### config.mk
export PLATFORM = asap7
export DESIGN_NAME = life_board_io_flat
export DESIGN_NICKNAME = d
export VERILOG_FILES = /design/src/rtl/life_io_pkg.sv /design/src/rtl/life_board_io_if.sv /design/src/rtl/life_key_debounce.sv /design/src/rtl/life_board_io.sv /design/src/flat_wrapper.sv
export SDC_FILE = /design/constraint.sdc
export NUM_CORES = 1
export LEC_CHECK = 0
export CAP_MARGIN = 40
export CORE_AREA = 1 1 15 15.2
export CORNER = TC
export DETAILED_ROUTE_END_ITERATION = 12
export DIE_AREA = 0 0 16 16.2
export DONT_BUFFER_PORTS = 1
export PLACE_DENSITY = 0.77
export SLEW_MARGIN = 25
export SYNTH_ARGS = -nofsm -noshare
export SYNTH_HDL_FRONTEND = slang
export SYNTH_SLANG_ARGS = --single-unit
### constraint.sdc
# times in ps, capacitances in fF
create_clock -name clk -period 1150 [get_ports clk]
set_input_delay 115 -clock clk [delete_from_list [all_inputs] [get_ports clk]]
set_output_delay 115 -clock clk [all_outputs]
set_load 5 [all_outputs]
### src/rtl/life_io_pkg.sv
// Shared types and helpers for the Game of Life board I/O adapter.
package life_io_pkg;

    typedef enum logic [1:0] {
        PAL_FULL = 2'd0,
        PAL_HALF = 2'd1,
        PAL_MONO = 2'd2,
        PAL_INV  = 2'd3
    } palette_mode_t;

    // Widest colour channel the expansion helper can produce.
    localparam int MAX_CH_W = 16;

    // Segment pattern {a,b,c,d,e,f,g}, active-high; non-decimal codes are blank.
    function automatic logic [6:0] seg7(input logic [3:0] bcd);
        logic [6:0] pat;
        case (bcd)
            4'd0:    pat = 7'b1111110;
            4'd1:    pat = 7'b0110000;
            4'd2:    pat = 7'b1101101;
            4'd3:    pat = 7'b1111001;
            4'd4:    pat = 7'b0110011;
            4'd5:    pat = 7'b1011011;
            4'd6:    pat = 7'b1011111;
            4'd7:    pat = 7'b1110000;
            4'd8:    pat = 7'b1111111;
            4'd9:    pat = 7'b1111011;
            default: pat = 7'b0000000;
        endcase
        return pat;
    endfunction

    // Expand one core colour bit into a channel of 'width' bits (low bits of the result).
    // any_on/is_green serve the mono mode, where only green lights for any lit pixel.
    function automatic logic [MAX_CH_W-1:0] expand_colour(
        input logic          c,
        input logic          any_on,
        input logic          is_green,
        input palette_mode_t mode,
        input int unsigned   width
    );
        logic [MAX_CH_W-1:0] full;
        logic [MAX_CH_W-1:0] result;
        full   = MAX_CH_W'((33'd1 << width) - 33'd1);
        result = '0;
        case (mode)
            PAL_FULL: result = c ? full : '0;
            PAL_HALF: result = c ? (full >> 1) : '0;
            PAL_MONO: result = (is_green && any_on) ? full : '0;
            PAL_INV:  result = c ? '0 : full;
        endcase
        return result;
    endfunction

endpackage

### src/rtl/life_board_io_if.sv
// Video path between the game core and the VGA pins.
// Timing: *_in are sampled every clock; hsync/vsync/red/green/blue carry the
// same pixel one clock later. There is no back-pressure: every cycle is a pixel.
interface life_board_io_if #(
    parameter int w_vgar = 4,
    parameter int w_vgag = 4,
    parameter int w_vgab = 4
);
    logic              hsync_in;
    logic              vsync_in;
    logic [2:0]        rgb_in;
    logic              hsync;
    logic              vsync;
    logic [w_vgar-1:0] red;
    logic [w_vgag-1:0] green;
    logic [w_vgab-1:0] blue;

    // Core side: drives pixels, observes the pin-side outputs.
    modport master (
        output hsync_in, vsync_in, rgb_in,
        input  hsync, vsync, red, green, blue
    );

    // Adapter side: consumes pixels, drives the VGA pins.
    modport slave (
        input  hsync_in, vsync_in, rgb_in,
        output hsync, vsync, red, green, blue
    );
endinterface

### src/rtl/life_key_debounce.sv
// One-key debouncer: 2-flop synchronizer, stability counter, registered press pulse.
module life_key_debounce #(
    parameter int db_cnt_width = 16
) (
    input  logic clk,
    input  logic rst,
    input  logic key_i,
    output logic level_o,
    output logic press_o
);
    logic                    sync1_q, sync2_q;
    logic [db_cnt_width-1:0] cnt_q, cnt_d;
    logic                    level_q, level_d;
    logic                    level_dly_q;
    logic                    press_q;

    // Count while the synchronized key disagrees with the accepted level; accept at all-ones.
    always_comb begin
        cnt_d   = cnt_q;
        level_d = level_q;
        if (sync2_q == level_q) begin
            cnt_d = '0;
        end else if (&cnt_q) begin
            level_d = sync2_q;
            cnt_d   = '0;
        end else begin
            cnt_d = cnt_q + db_cnt_width'(1);
        end
    end

    // Synchronizer, counter, level and press pulse registers.
    always_ff @(posedge clk or posedge rst) begin
        if (rst) begin
            sync1_q     <= 1'b0;
            sync2_q     <= 1'b0;
            cnt_q       <= '0;
            level_q     <= 1'b0;
            level_dly_q <= 1'b0;
            press_q     <= 1'b0;
        end else begin
            sync1_q     <= key_i;
            sync2_q     <= sync1_q;
            cnt_q       <= cnt_d;
            level_q     <= level_d;
            level_dly_q <= level_q;
            press_q     <= level_q & ~level_dly_q;
        end
    end

    assign level_o = level_q;
    assign press_o = press_q;
endmodule

### src/rtl/life_board_io.sv
// Board-side adapter: key debounce, palette-expanded VGA, BCD generation
// counter shown on a multiplexed seven-segment display and the LEDs.
module life_board_io
    import life_io_pkg::*;
#(
    parameter int clk_mhz        = 50,
    parameter int w_key          = 4,
    parameter int w_sw           = 8,
    parameter int w_led          = 8,
    parameter int w_digit        = 8,
    parameter int w_vgar         = 4,
    parameter int w_vgag         = 4,
    parameter int w_vgab         = 4,
    parameter int db_cnt_width   = 16,
    parameter int scan_cnt_width = 16
) (
    input  logic               clk,
    input  logic               rst,
    input  logic [w_key-1:0]   key,
    input  logic [w_sw-1:0]    sw,
    output logic [w_key-1:0]   key_level,
    output logic [w_key-1:0]   key_press,
    input  logic               gen_tick,
    input  logic               gen_clear,
    life_board_io_if.slave     vga,
    output logic [7:0]         abcdefgh,
    output logic [w_digit-1:0] digit,
    output logic [w_led-1:0]   led
);
    localparam int BCD_W = 4 * w_digit;
    localparam int IDX_W = (w_digit > 1) ? $clog2(w_digit) : 1;
    localparam int unused_clk_mhz = clk_mhz;

    // Only sw[2:1] select the palette; the remaining switches are spare.
    logic unused_sw;
    assign unused_sw = ^sw;

    // ---------------- keys ----------------
    for (genvar i = 0; i < w_key; i++) begin : g_key
        life_key_debounce #(.db_cnt_width(db_cnt_width)) u_db (
            .clk     (clk),
            .rst     (rst),
            .key_i   (key[i]),
            .level_o (key_level[i]),
            .press_o (key_press[i])
        );
    end

    // ---------------- colour path ----------------
    palette_mode_t       mode;
    logic                any_on;
    logic [MAX_CH_W-1:0] red_x, green_x, blue_x;
    logic                hsync_q, vsync_q;
    logic [w_vgar-1:0]   red_q;
    logic [w_vgag-1:0]   green_q;
    logic [w_vgab-1:0]   blue_q;

    // Palette expansion of the current pixel.
    always_comb begin
        mode    = palette_mode_t'(sw[2:1]);
        any_on  = |vga.rgb_in;
        red_x   = expand_colour(vga.rgb_in[2], any_on, 1'b0, mode, w_vgar);
        green_x = expand_colour(vga.rgb_in[1], any_on, 1'b1, mode, w_vgag);
        blue_x  = expand_colour(vga.rgb_in[0], any_on, 1'b0, mode, w_vgab);
    end

    // One pixel of delay for colours and syncs alike, so they stay aligned.
    always_ff @(posedge clk or posedge rst) begin
        if (rst) begin
            hsync_q <= 1'b0;
            vsync_q <= 1'b0;
            red_q   <= '0;
            green_q <= '0;
            blue_q  <= '0;
        end else begin
            hsync_q <= vga.hsync_in;
            vsync_q <= vga.vsync_in;
            red_q   <= red_x[w_vgar-1:0];
            green_q <= green_x[w_vgag-1:0];
            blue_q  <= blue_x[w_vgab-1:0];
        end
    end

    assign vga.hsync = hsync_q;
    assign vga.vsync = vsync_q;
    assign vga.red   = red_q;
    assign vga.green = green_q;
    assign vga.blue  = blue_q;

    // ---------------- generation counter ----------------
    logic [BCD_W-1:0] bcd_q, bcd_d;
    logic             carry;

    // Ripple decimal increment; clear overrides a simultaneous tick.
    always_comb begin
        bcd_d = bcd_q;
        carry = gen_tick;
        for (int i = 0; i < w_digit; i++) begin
            if (carry) begin
                if (bcd_q[4*i +: 4] == 4'd9) begin
                    bcd_d[4*i +: 4] = 4'd0;
                end else begin
                    bcd_d[4*i +: 4] = bcd_q[4*i +: 4] + 4'd1;
                    carry           = 1'b0;
                end
            end
        end
        if (gen_clear) begin
            bcd_d = '0;
        end
    end

    // Counter register.
    always_ff @(posedge clk or posedge rst) begin
        if (rst) bcd_q <= '0;
        else     bcd_q <= bcd_d;
    end

    // LEDs show the low counter bits, zero-extended when the counter is narrower.
    logic [BCD_W+w_led-1:0] led_wide_unused;
    assign led_wide_unused = {{w_led{1'b0}}, bcd_q};
    assign led             = led_wide_unused[w_led-1:0];

    // ---------------- display scan ----------------
    logic [scan_cnt_width-1:0] scan_q;
    logic [IDX_W-1:0]          idx_q;
    logic                      strobe;
    logic [3:0]                cur_bcd;
    logic [w_digit-1:0]        digit_d;
    logic [w_digit-1:0]        digit_q;
    logic [7:0]                seg_q;

    // Select the BCD digit and one-hot enable for the current scan index.
    always_comb begin
        strobe  = &scan_q;
        cur_bcd = 4'd0;
        digit_d = '0;
        for (int i = 0; i < w_digit; i++) begin
            if (idx_q == IDX_W'(i)) begin
                cur_bcd    = bcd_q[4*i +: 4];
                digit_d[i] = 1'b1;
            end
        end
    end

    // Free-running scan counter; digit enable and segments update together on wrap.
    always_ff @(posedge clk or posedge rst) begin
        if (rst) begin
            scan_q  <= '0;
            idx_q   <= '0;
            digit_q <= '0;
            seg_q   <= 8'h00;
        end else begin
            scan_q <= scan_q + scan_cnt_width'(1);
            if (strobe) begin
                digit_q <= digit_d;
                seg_q   <= {seg7(cur_bcd), 1'b0};
                idx_q   <= (idx_q == IDX_W'(w_digit - 1)) ? '0 : idx_q + IDX_W'(1);
            end
        end
    end

    assign digit    = digit_q;
    assign abcdefgh = seg_q;
endmodule

### src/flat_wrapper.sv
// flat-port wrapper written by rule: the top's interface ports become plain ports
module life_board_io_flat import life_io_pkg::*;
#(
    parameter int clk_mhz        = 50,
    parameter int w_key          = 4,
    parameter int w_sw           = 8,
    parameter int w_led          = 8,
    parameter int w_digit        = 8,
    parameter int w_vgar         = 4,
    parameter int w_vgag         = 4,
    parameter int w_vgab         = 4,
    parameter int db_cnt_width   = 16,
    parameter int scan_cnt_width = 16
)
  (clk, rst, key, sw, key_level, key_press, gen_tick, gen_clear, abcdefgh, digit, led, vga_hsync_in, vga_vsync_in, vga_rgb_in, vga_hsync, vga_vsync, vga_red, vga_green, vga_blue);
  life_board_io_if #(.w_vgar(w_vgar), .w_vgag(w_vgag), .w_vgab(w_vgab)) vga_i ();
  input  logic clk;
  input  logic rst;
  input  logic [w_key-1:0] key;
  input  logic [w_sw-1:0] sw;
  output logic [w_key-1:0] key_level;
  output logic [w_key-1:0] key_press;
  input  logic gen_tick;
  input  logic gen_clear;
  output logic [7:0] abcdefgh;
  output logic [w_digit-1:0] digit;
  output logic [w_led-1:0] led;
  input wire logic [$bits(vga_i.hsync_in)-1:0] vga_hsync_in;
  input wire logic [$bits(vga_i.vsync_in)-1:0] vga_vsync_in;
  input wire logic [$bits(vga_i.rgb_in)-1:0] vga_rgb_in;
  output wire logic [$bits(vga_i.hsync)-1:0] vga_hsync;
  output wire logic [$bits(vga_i.vsync)-1:0] vga_vsync;
  output wire logic [$bits(vga_i.red)-1:0] vga_red;
  output wire logic [$bits(vga_i.green)-1:0] vga_green;
  output wire logic [$bits(vga_i.blue)-1:0] vga_blue;
  assign vga_i.hsync_in = vga_hsync_in;
  assign vga_i.vsync_in = vga_vsync_in;
  assign vga_i.rgb_in = vga_rgb_in;
  assign vga_hsync = vga_i.hsync;
  assign vga_vsync = vga_i.vsync;
  assign vga_red = vga_i.red;
  assign vga_green = vga_i.green;
  assign vga_blue = vga_i.blue;
  life_board_io #(.clk_mhz(clk_mhz), .w_key(w_key), .w_sw(w_sw), .w_led(w_led), .w_digit(w_digit), .w_vgar(w_vgar), .w_vgag(w_vgag), .w_vgab(w_vgab), .db_cnt_width(db_cnt_width), .scan_cnt_width(scan_cnt_width)) u_core (.clk(clk), .rst(rst), .key(key), .sw(sw), .key_level(key_level), .key_press(key_press), .gen_tick(gen_tick), .gen_clear(gen_clear), .vga(vga_i), .abcdefgh(abcdefgh), .digit(digit), .led(led));
endmodule
==> impl_metrics.csv, run 1 <==
group,metric,value,unit
sta,max_freq,2320,MHz
grt,grt-busiest-layer,"M2",
setup_path,r2r-start,"u_core.scan_q[0]$_DFF_PP0_",
clocking,cts_resized,0,
final_layout,fillers,984,
grt,grt_pass1_wl,3090,um
clocking,clk_latency,84,ps
power,p_total,271,uW
setup_path,endpoint_kind,"flip-flop",
sta,tns,0,ps
sta,slew_headroom,40.0,%
grt,m2_usage,19.7,%
synthesis,ys_seq_area_share,51.9,%
setup_path,worstSetupPathType,"flip-flop to flip-flop",
clocking,clk_path_buf_depth,2,
floorplan,num_rows,52,
clocking,postCtsSetupBuffers,0,
final_layout,multiInputGateArea,48.5,um2
setup_path,worst_ep_arrival_time,494,ps
detailed_routing,wire_per_inst,1.84,um
detailed_routing,vias_per_cell,7.09,
placed_design,dp_worst_setup_slack,721,ps
sta,min_period,430,ps
power,p_leak,86.7,nW
synthesis,netlist_area,115,um2
synthesis,ys_ff_latch,158,
clocking,cts_sinks,158,
clocking,cts_tree,"done",
detailed_routing,detail-route-antenna-nets,0,
synthesis,syn_inst,768,
power,worst_ir_drop_vdd,0.977,mV
setup_path,rr_endpoint,"u_core.digit[7]$_DFFE_PP0P_",
setup_path,cp_top_family,"simple AND/OR/NAND/NOR gates",
sta,rsz0062_at_grt,"no",
floorplan,initial_utilization,59.0,%
synthesis,ys_warn_count,1,
min_path,hp-class,"primary input to flip-flop",
setup_path,slowest_stage,"DFFASRHQNx1",
power,p_per_area,2120,nW/um2
placed_design,dp_hpwl,1310,um
clocking,hold_buffers,0,
final_layout,n_antenna_cell,0,
grt,gr-usage-m3,19.2,%
grt,first_global_vias,6692,
setup_path,critPathMostFrequentCell,"OR4x1",
setup_path,path_buf_inv,0,
final_layout,post-route-util,65.4,%
final_layout,regArea,59.9,um2
grt,gr-total-overflow,0,
final_layout,finalNonFillerCells,1016,
final_layout,syn2layout_area_growth,10.9,%
synthesis,synthDistinctLibCells,34,
clocking,cts-buffers-inserted,17,
sta,finalCritPeriodShare,37.4,%
detailed_routing,initialDrtViolationCount,195,
sta,timing.final.ws_setup,720,ps
setup_path,startpoint_type,"flip-flop",
floorplan,die_height,16.2,um
job,maxCapViolCount,0,
sta,hold_viol,0,
clocking,htreeDepth,4,
run_status,outcome,"finished, final reports clean",
final_layout,drive_above_1_share,19.7,%
floorplan,die_w,16,um
detailed_routing,dr.pass1.iters,4,
floorplan,design.die.area,259,um2
sta,setup_viol,0,
clocking,root_buffer,"BUFx4",
synthesis,synth.avg_cell_area,0.150,um2
min_path,hold_end,"u_core.g_key[0].u_db.sync1_q$_DFF_PP0_",
setup_path,slowest_delay,77,ps
sta,slew_violations,0,
sta,skew,5.41,ps
setup_path,required,1213,ps
sta,worstMarginPinSlew,192,ps
detailed_routing,num_vias,7200,
setup_path,path_cells,"OR5x1, OR4x1, OR4x1, OR3x1, NOR2x1, AND2x2, AO32x1",
grt,grtUsageTotal,8.88,%
min_path,hold_depth,0,
placed_design,gp_congestion,0.582,
floorplan,core_region_area,196,um2
grt,grt_start_max_net_pins,80,
min_path,hold_start,"key[0]",
grt,grt.m4_usage,2.18,%
final_layout,fin_nets,921,
placed_design,io_buffers,0,
floorplan,ios,67,
detailed_routing,drc,0,
detailed_routing,routed_wl,1870,um
setup_path,worst-r2r-cell-count,7,
setup_path,r2r_slack,720,ps
clocking,clk_pin_slew,17,ps
setup_path,critPathMaxFanout,13,
placed_design,dp.cells,985,
-- synth_stat cells --
| library cell | number | area [um2] |
|---|---|---|
| INVx1 | 76 | 3.32 |
| AND2x2 | 47 | 4.11 |
| TIEHIx1 | 1 | 0.0437 |
| AO22x1 | 4 | 0.525 |
| AO21x1 | 33 | 2.89 |
| AND3x1 | 72 | 6.30 |
| OR2x2 | 30 | 2.62 |
| DFFASRHQNx1 | 158 | 59.9 |
| OA21x2 | 19 | 1.94 |
| AOI21x1 | 13 | 1.52 |
| OR4x1 | 19 | 1.94 |
| NOR2x1 | 25 | 2.19 |
| TIELOx1 | 1 | 0.0437 |
| AND5x1 | 1 | 0.117 |
| OR5x1 | 8 | 0.933 |
| OR3x1 | 57 | 4.99 |
| AO32x1 | 3 | 0.350 |
| NOR3x1 | 3 | 0.481 |
| AND4x1 | 8 | 0.816 |
| NAND2x1 | 70 | 6.12 |
| OAI22x1 | 3 | 0.437 |
| AOI211x1 | 2 | 0.350 |
| AO221x1 | 3 | 0.437 |
| XNOR2x2 | 12 | 1.92 |
| BUFx6f | 1 | 0.146 |
| OAI21x1 | 14 | 1.63 |
| AO31x2 | 1 | 0.233 |
| AOI22x1 | 1 | 0.146 |
| BUFx3 | 2 | 0.175 |
| OA222x2 | 1 | 0.175 |
| BUFx2 | 44 | 3.21 |
| XNOR2x1 | 1 | 0.175 |
| OA211x2 | 11 | 1.28 |
| XOR2x2 | 24 | 3.85 |
-- per-stage QoR --
step / area [um2] / hold WS (ps)
CTS: 128 / 12.9
detailed placement: 122 / 48.7
global route: 128 / 9.94
global placement: 122 / 47.2
finish: 128 / 15.5
floorplan: 122 / 46.6
-- cells by family after synthesis --
group                     count (synthesis)  share of synthesized area [%]
xor gates and xnor gates                 37                           5.16
buffers and inverters                   123                           5.94
and+or+nand+nor                         340                           26.6
AOI/OAI and AO/OA                       108                           10.3
DFF                                     158                           51.9
other                                     2                         0.0759
-- power breakdown --
part           internal [mW]  total (mW)  switching [mW]
logic                0.00897      0.0263          0.0172
clock network         0.0709       0.139          0.0680
registers              0.101       0.106         0.00481
total                  0.181       0.271          0.0900
-- final cells by class --
type	count	area share, %
inverters	76	2.63
clock buffers	18	2.79
flip-flops and latches	158	46.8
tie cells	159	5.44
well taps	104	2.37
multi-input cells	485	37.9
clock inverters	13	1.50
repair buffers	3	0.524
-- how the worst max path moves through the flow --
stage,slack (ps),cells past startpoint,endpoint,from
finish,720,7,u_core.digit[7]$_DFFE_PP0P_,u_core.scan_q[0]$_DFF_PP0_
global route,706,7,u_core.digit[7]$_DFFE_PP0P_,u_core.scan_q[0]$_DFF_PP0_
CTS,719,7,u_core.idx_q[2]$_DFFE_PP0P_,u_core.scan_q[0]$_DFF_PP0_
detailed placement,721,7,u_core.digit[7]$_DFFE_PP0P_,u_core.scan_q[0]$_DFF_PP0_
global placement,728,7,u_core.digit[7]$_DFFE_PP0P_,u_core.scan_q[0]$_DFF_PP0_
floorplan,606,1,u_core.abcdefgh[1]$_DFFE_PP0P_,rst
-- cell usage in the layout, fill, tap and decap left out, types with 24 or more instances in the layout --
master,instances
OR3x1,57
AO21x1,33
INVx1,75
AND3x1,72
DFFASRHQNx1,158
XOR2x2,24
OR2x2,30
TIEHIx1,158
NOR2x1,25
NAND2x1,70
AND2x2,47
-- per-layer routing --
layer	wire (um)	vias to the layer above	share of wire [%]
M1	-	2650	-
M2	665	4055	36
M3	994	434	53
M4	159	61	8.5
M5	45	0	2.4
M6	0	0	0
M7	0	-	0
-- worst reg2reg max path, stage delays in order (launching register included) --
cell and delay, ps:
DFFASRHQNx1 77, OR5x1 61, OR4x1 56, OR4x1 53
OR3x1 45, NOR2x1 52, AND2x2 40, AO32x1 25
-- sequential cells by signal, indices dropped and copies added (netlist names) --
name and flops:
u_core.scan_q 16, u_core.idx_q 3, u_core.vga.vsync 1, u_core.abcdefgh 7, u_core.bcd_q 32, u_core.vga.red 2, u_core.g_key.u_db.sync1_q 4, u_core.vga.blue 2
u_core.vga.green 2, u_core.digit 8, u_core.vga.hsync 1, u_core.g_key.u_db.cnt_q 64, u_core.g_key.u_db.level_dly_q 4, u_core.g_key.u_db.press_o 4, u_core.g_key.u_db.level_o 4, u_core.g_key.u_db.sync2_q 4
(Power assumes the default switching activity.)
==> run 2: changes to the inputs <==
Settings changed: ABC_AREA from default to 1, CORE_AREA 1 1 15 15.2 to 1 1 16 16.2, DIE_AREA 0 0 16 16.2 to 0 0 17 17.2.
Clock period 1150 ps to 375 ps, I/O delays scaled along.
==> run 2 against run 1 <==
  * Power rose to 3.6 times the previous value
  * Maximum frequency is 20% higher
  * Combinational power grew to 6.2 times the previous value
  * Largest power group unchanged
==> impl_metrics.csv, run 2 <==
group,metric,value,unit
floorplan,design.die.area,292,um2
clocking,htreeDepth,4,
placed_design,placed_cell_area,134,um2
clocking,postCtsSetupBuffers,0,
clocking,cts_sinks,158,
floorplan,die_w,17,um
power,worst_ir_drop_vdd,3.42,mV
clocking,cts-buffers-inserted,17,
sta,worstMarginPinSlew,149,ps
setup_path,path_cells,"INVx2, NOR2x2, NAND2x1, NOR2x1, NOR2x1, AND2x2, NAND2x1, OAI21x1, XNOR2x2, AOI21x1",
final_layout,largest_reg_flops,64,
synthesis,ys_seq_area_share,47.9,%
floorplan,initial_utilization,55.3,%
setup_path,critPathMaxFanout,6,
floorplan,die_height,17.2,um
sta,min_period,357,ps
detailed_routing,drc,0,
setup_path,cp_top_family,"simple AND/OR/NAND/NOR gates",
synthesis,synth_commonest_cells,"DFFASRHQNx1, INVx1, NAND2x1",
sta,setup_viol,0,
setup_path,slowest_delay,93,ps
setup_path,worstSetupPathType,"flip-flop to flip-flop",
grt,grt_start_max_net_pins,50,
final_layout,postLayoutCellArea,143,um2
run_status,outcome,"finished, final reports clean",
final_layout,final_cell_mix,"DFFASRHQNx1, TIEHIx1, INVx1",
grt,grtUsageTotal,8.36,%
synthesis,ys_warn_count,1,
synthesis,yosys.area.top_type_share,47.9,%
final_layout,n_antenna_cell,0,
synthesis,synth.avg_cell_area,0.142,um2
synthesis,yosysTopAreaCell,"DFFASRHQNx1",
clocking,cts_tree,"done",
final_layout,multiInputGateArea,54.6,um2
synthesis,synthDistinctLibCells,33,
final_layout,fin_nets,1115,
detailed_routing,num_vias,7624,
setup_path,required,437,ps
placed_design,dp.cells,1132,
final_layout,drive_above_1_share,20.2,%
clocking,clk_path_buf_depth,2,
synthesis,synthFlopType,"DFFASRHQNx1",
detailed_routing,wire_per_inst,1.58,um
sta,slew_headroom,53.5,%
sta,hold_viol,0,
final_layout,largestRegisters,"u_core.g_key.u_db.cnt_q (64), u_core.bcd_q (32), u_core.scan_q (16)",
detailed_routing,dr.pass1.iters,4,
detailed_routing,vias_per_cell,6.25,
final_layout,registers.top_by_ff_count,"u_core.g_key.u_db.cnt_q",
grt,first_global_vias,7118,
job,maxCapViolCount,0,
setup_path,slowest_stage,"DFFASRHQNx1",
sta,finalCritPeriodShare,95.3,%
setup_path,path_buf_inv,1,
placed_design,gp_congestion,0.547,
synthesis,synth.area.top_cells,"DFFASRHQNx1, NAND2x1, NOR2x1",
clocking,root_buffer,"BUFx4",
synthesis,netlist_area,125,um2
synthesis,async_reset_ff_share,100,%
synthesis,syn_inst,883,
final_layout,regArea,59.9,um2
sta,tns,0,ps
synthesis,post-synth-top-count-cell,"DFFASRHQNx1",
floorplan,core_region_area,226,um2
floorplan,num_rows,56,
sta,slew_violations,0,
clocking,clk_pin_slew,16,ps
floorplan,ios,67,
grt,gr-total-overflow,0,
min_path,hp-class,"primary input to flip-flop",
sta,skew,6.29,ps
placed_design,dp_hpwl,1370,um
clocking,clk_latency,85,ps
sta,max_freq,2800,MHz
final_layout,syn2layout_area_growth,14.8,%
detailed_routing,initialDrtViolationCount,120,
sta,rsz0062_at_grt,"no",
placed_design,io_buffers,0,
power,p_per_area,6810,nW/um2
synthesis,ys_ff_latch,158,
final_layout,fillers,1153,
setup_path,endpoint_kind,"flip-flop",
power,p_leak,97.4,nW
sta,holdWs,4.23,ps
setup_path,worst_ep_arrival_time,420,ps
detailed_routing,routed_wl,1930,um
setup_path,startpoint_type,"flip-flop",
detailed_routing,detail-route-antenna-nets,0,
final_layout,finalNonFillerCells,1219,
grt,grt_pass1_wl,3240,um
final_layout,post-route-util,63.4,%
-- run 2: cell count changes after synthesis, sizes merged, moves of 13 or more --
cell,before,now
INV,76,156
OR2,30,4
OAI21,14,37
AND2,47,26
OR3,57,19
NAND3,0,23
NAND2,70,108
NOR2,25,103
AOI21,13,26
-- run 2: area by class of cell --
type,count,area share [%]
Tie cell,159,4.85
Inverter,156,4.93
Clock inverter,10,0.803
Sequential cell,158,41.8
Tap cell,112,2.28
Clock buffer,22,2.98
Multi-Input combinational cell,528,38.1
Timing Repair Buffer,74,4.30
-- run 2: worst reg2reg max path: cells and delay by family (launching register included) --
family / cells / stage delay (ps)
flip-flops: 1 / 93
XOR/XNOR: 1 / 39
AND/OR/NAND/NOR: 6 / 132
AO/OA/AOI/OAI: 2 / 33
buffers and inverters: 1 / 39
-- run 2: final timing paths --
path / start / to / slack (ps) / cells past startpoint
hold reg to reg: u_core.g_key[3].u_db.sync1_q$_DFF_PP0_ / u_core.g_key[3].u_db.sync2_q$_DFF_PP0_ / 47 / 1
setup reg to reg: u_core.idx_q[0]$_DFFE_PP0P_ / u_core.abcdefgh[7]$_DFFE_PP0P_ / 18 / 10
setup / recovery: u_core.idx_q[0]$_DFFE_PP0P_ / u_core.abcdefgh[7]$_DFFE_PP0P_ / 18 / 10
max in group asynchronous: rst / u_core.g_key[2].u_db.cnt_q[7]$_DFF_PP0_ / 234 / 7
hold / removal: key[0] / u_core.g_key[0].u_db.sync1_q$_DFF_PP0_ / 4 / 4
min in group asynchronous: rst / u_core.bcd_q[17]$_DFFE_PP0P_ / 8 / 4
-- run 2: cell families (layout without fill, tap and decap cells) --
family / after synthesis / after routing / synth area share, %
and+or+nand+nor: 369 / 369 / 29.1
buffers and inverters: 195 / 262 / 8.28
DFF: 158 / 158 / 47.9
AOI/OAI and AO/OA: 130 / 130 / 10.9
xor gates and xnor gates: 29 / 29 / 3.72
other: 2 / 159 / 0.0700
-- run 2: timing repair --
| action | in CTS | in global routing |
|---|---|---|
| resized for setup | 0 | 0 |
| hold buffers | 52 | 1 |
| endpoints found under the hold margin | 108 | 1 |
-- run 2: per-stage QoR --
stage          total power, mW  worst slack (ps)
2_1_floorplan            0.509              64.8
3_3_place_gp             0.521              20.4
3_5_place_dp             0.522              17.1
4_1_cts                  0.981              18.4
5_1_grt                   1.01              5.54
6_report                 0.977              17.7
-- run 2: metal layers --
| layer | wire, um | up-vias | GRT usage (%) |
|---|---|---|---|
| M7 | 0 | - | 0 |
| M2 | 728 | 4256 | 19.1 |
| M4 | 145 | 60 | 2.53 |
| M5 | 40 | 0 | 1.86 |
| M3 | 1020 | 311 | 17.5 |
| M1 | - | 2997 | - |
| M6 | 0 | 0 | 0 |
-- run 2: where the power goes --
part           total, mW  internal, mW  switching (mW)
clock              0.449         0.247           0.202
sequential         0.366         0.338          0.0279
combinational      0.162        0.0685          0.0939
total              0.977         0.654           0.323
==> run 3: changes to the inputs <==
Settings changed: ABC_AREA 1 to 0, CORE_AREA 1 1 16 16.2 to 1 1 15 15.2, DIE_AREA 0 0 17 17.2 to 0 0 16 16.2.
Clock period 375 ps to 450 ps, I/O delays scaled along.
==> run 3 against run 2 <==
  * Core utilization increased by 4.5 points
  * First-iteration DRC count increased by 42%
  * Die area decreased by 11%
  * Cell area decreased by 7.3%
  * Sequential cell count unchanged
  * Wire length increased by 2.5%
  * Final cell count decreased by 12%
  * Via count decreased by 0.89%
  * Non-clock buffer count decreased by 11
  * Maximum frequency decreased by 16%
  * Critical endpoint is now u_core.digit[7]$_DFFE_PP0P_
  * Largest power group unchanged
  * Sequential share of layout area increased by 3.3 points
  * Combinational power decreased by 51%
==> impl_metrics.csv, run 3 (synthesis gave the netlist of run 1 again) <==
group,metric,value,unit
run_status,outcome,"finished, final reports clean",
floorplan,initial_utilization,59.0,%
final_layout,fillers,914,
sta,worstMarginPinSlew,143,ps
min_path,hp-class,"primary input to flip-flop",
sta,skew,6.60,ps
final_layout,fin_nets,981,
sta,slew_headroom,55.4,%
floorplan,ios,67,
min_path,hold_end,"u_core.bcd_q[0]$_DFFE_PP0P_",
sta,slew_violations,0,
min_path,hold_start,"gen_tick",
clocking,clk_latency,85,ps
floorplan,num_rows,52,
setup_path,worstSetupPathType,"flip-flop to flip-flop",
placed_design,io_buffers,0,
detailed_routing,drc,0,
grt,grtUsageTotal,9.29,%
clocking,postCtsSetupBuffers,0,
setup_path,startpoint_type,"flip-flop",
setup_path,r2r-start,"u_core.scan_q[1]$_DFF_PP0_",
detailed_routing,detail-route-antenna-nets,0,
clocking,root_buffer,"BUFx4",
final_layout,largestRegisters,"u_core.g_key.u_db.cnt_q (64), u_core.bcd_q (32), u_core.scan_q (16)",
clocking,clk_path_buf_depth,2,
floorplan,design.die.area,259,um2
placed_design,dp_hpwl,1360,um
power,p_total,715,uW
power,worst_ir_drop_vdd,2.64,mV
clocking,clk_pin_slew,18,ps
sta,tns,0,ps
clocking,cts_sinks,158,
placed_design,dp.cells,992,
min_path,hold_depth,3,
sta,setup_viol,0,
final_layout,registers.top_by_ff_count,"u_core.g_key.u_db.cnt_q",
floorplan,die_w,16,um
setup_path,critPathMaxFanout,13,
setup_path,r2r_slack,27,ps
setup_path,worst_ep_arrival_time,487,ps
final_layout,finalNonFillerCells,1077,
power,p_leak,92.7,nW
detailed_routing,wire_per_inst,1.84,um
final_layout,largest_reg_flops,64,
grt,gr-total-overflow,0,
detailed_routing,routed_wl,1980,um
placed_design,gp_congestion,0.555,
detailed_routing,vias_per_cell,7.02,
sta,rsz0062_at_grt,"no",
power,p_per_area,5380,nW/um2
setup_path,rr_endpoint,"u_core.digit[7]$_DFFE_PP0P_",
setup_path,endpoint_kind,"flip-flop",
final_layout,n_antenna_cell,0,
sta,finalCritPeriodShare,94.0,%
final_layout,post-route-util,68.0,%
clocking,cts_tree,"done",
grt,first_global_vias,6974,
sta,hold_viol,0,
grt,grt_pass1_wl,3240,um
clocking,cts-buffers-inserted,17,
grt,grt_start_max_net_pins,92,
setup_path,worst-r2r-cell-count,7,
final_layout,syn2layout_area_growth,15.3,%
detailed_routing,num_vias,7556,
final_layout,final_cell_mix,"DFFASRHQNx1, TIEHIx1, INVx1",
setup_path,required,514,ps
sta,max_freq,2360,MHz
clocking,htreeDepth,4,
detailed_routing,initialDrtViolationCount,170,
final_layout,drive_above_1_share,24.8,%
floorplan,core_region_area,196,um2
job,maxCapViolCount,0,
sta,min_period,423,ps
floorplan,die_height,16.2,um
detailed_routing,dr.pass1.iters,4,
run 3: cell count changes in the layout (fill, tap and decap cells not counted), moves of 23 or more:
cell / change
OAI21x1: -23
OR2x2: +26
NOR2x1: -69
INVx1: -71
OR3x1: +38
NAND2x1: -31
run 3: worst max path at each step:
stage | start | end | slack [ps] | depth (start not counted)
CTS | u_core.scan_q[1]$_DFF_PP0_ | u_core.digit[7]$_DFFE_PP0P_ | 29 | 7
floorplan | u_core.scan_q[0]$_DFF_PP0_ | u_core.idx_q[2]$_DFFE_PP0P_ | 54 | 8
global route | u_core.scan_q[1]$_DFF_PP0_ | u_core.digit[7]$_DFFE_PP0P_ | 15 | 7
detailed placement | u_core.scan_q[1]$_DFF_PP0_ | u_core.idx_q[2]$_DFFE_PP0P_ | 30 | 7
global placement | u_core.scan_q[1]$_DFF_PP0_ | u_core.idx_q[2]$_DFFE_PP0P_ | 35 | 7
finish | u_core.scan_q[1]$_DFF_PP0_ | u_core.digit[7]$_DFFE_PP0P_ | 27 | 7
run 3: per-stage QoR:
step / setup WS (ps) / instance area [um2] / hold WS [ps]
after floorplan: 53.8 / 122 / 34.6
after global placement: 34.5 / 123 / 34.7
after detailed placement: 30.2 / 123 / 34.7
after CTS: 29.3 / 132 / 1.77
after global routing: 15.1 / 133 / 2.94
final: 27.0 / 133 / 7.25
run 3: routing by layer:
layer / up-vias / global-route usage, % / routed length, um
M1: 2771 / - / -
M2: 4244 / 19.9 / 668
M3: 481 / 20.4 / 1080
M4: 60 / 2.69 / 188
M5: 0 / 2.28 / 40
M6: 0 / 0 / 0
M7: - / 0 / 0
run 3: repair_timing:
action / CTS / global route
hold buffers: 47 / 4
endpoints found under the hold margin: 118 / 45
gates resized for setup: 0 / 0
run 3: cell type report:
type / count / area (um2) / share of cell area, %
flip-flops and latches: 158 / 59.9 / 45.1
repair buffers: 63 / 5.53 / 4.16
well taps: 104 / 3.03 / 2.28
clock inverters: 12 / 1.87 / 1.40
clock buffers: 20 / 3.82 / 2.87
tie cells: 159 / 6.95 / 5.23
multi-input cells: 485 / 48.5 / 36.5
inverters: 76 / 3.37 / 2.53
run 3: power by group:
group | internal (mW) | total (mW) | switching [mW] | leakage, nW
combinational | 0.0304 | 0.0790 | 0.0485 | 62.2
sequential | 0.258 | 0.270 | 0.0124 | 23.3
clock | 0.190 | 0.366 | 0.176 | 7.18
total | 0.478 | 0.715 | 0.237 | 92.7
run 3: critical path, cell delays in order, from the launching register on:
cell	delay (ps)
DFFASRHQNx1	73
OR5x1	62
OR4x1	55
OR4x1	52
OR3x1	44
NOR2x1	51
AND2x2	38
AO32x1	24
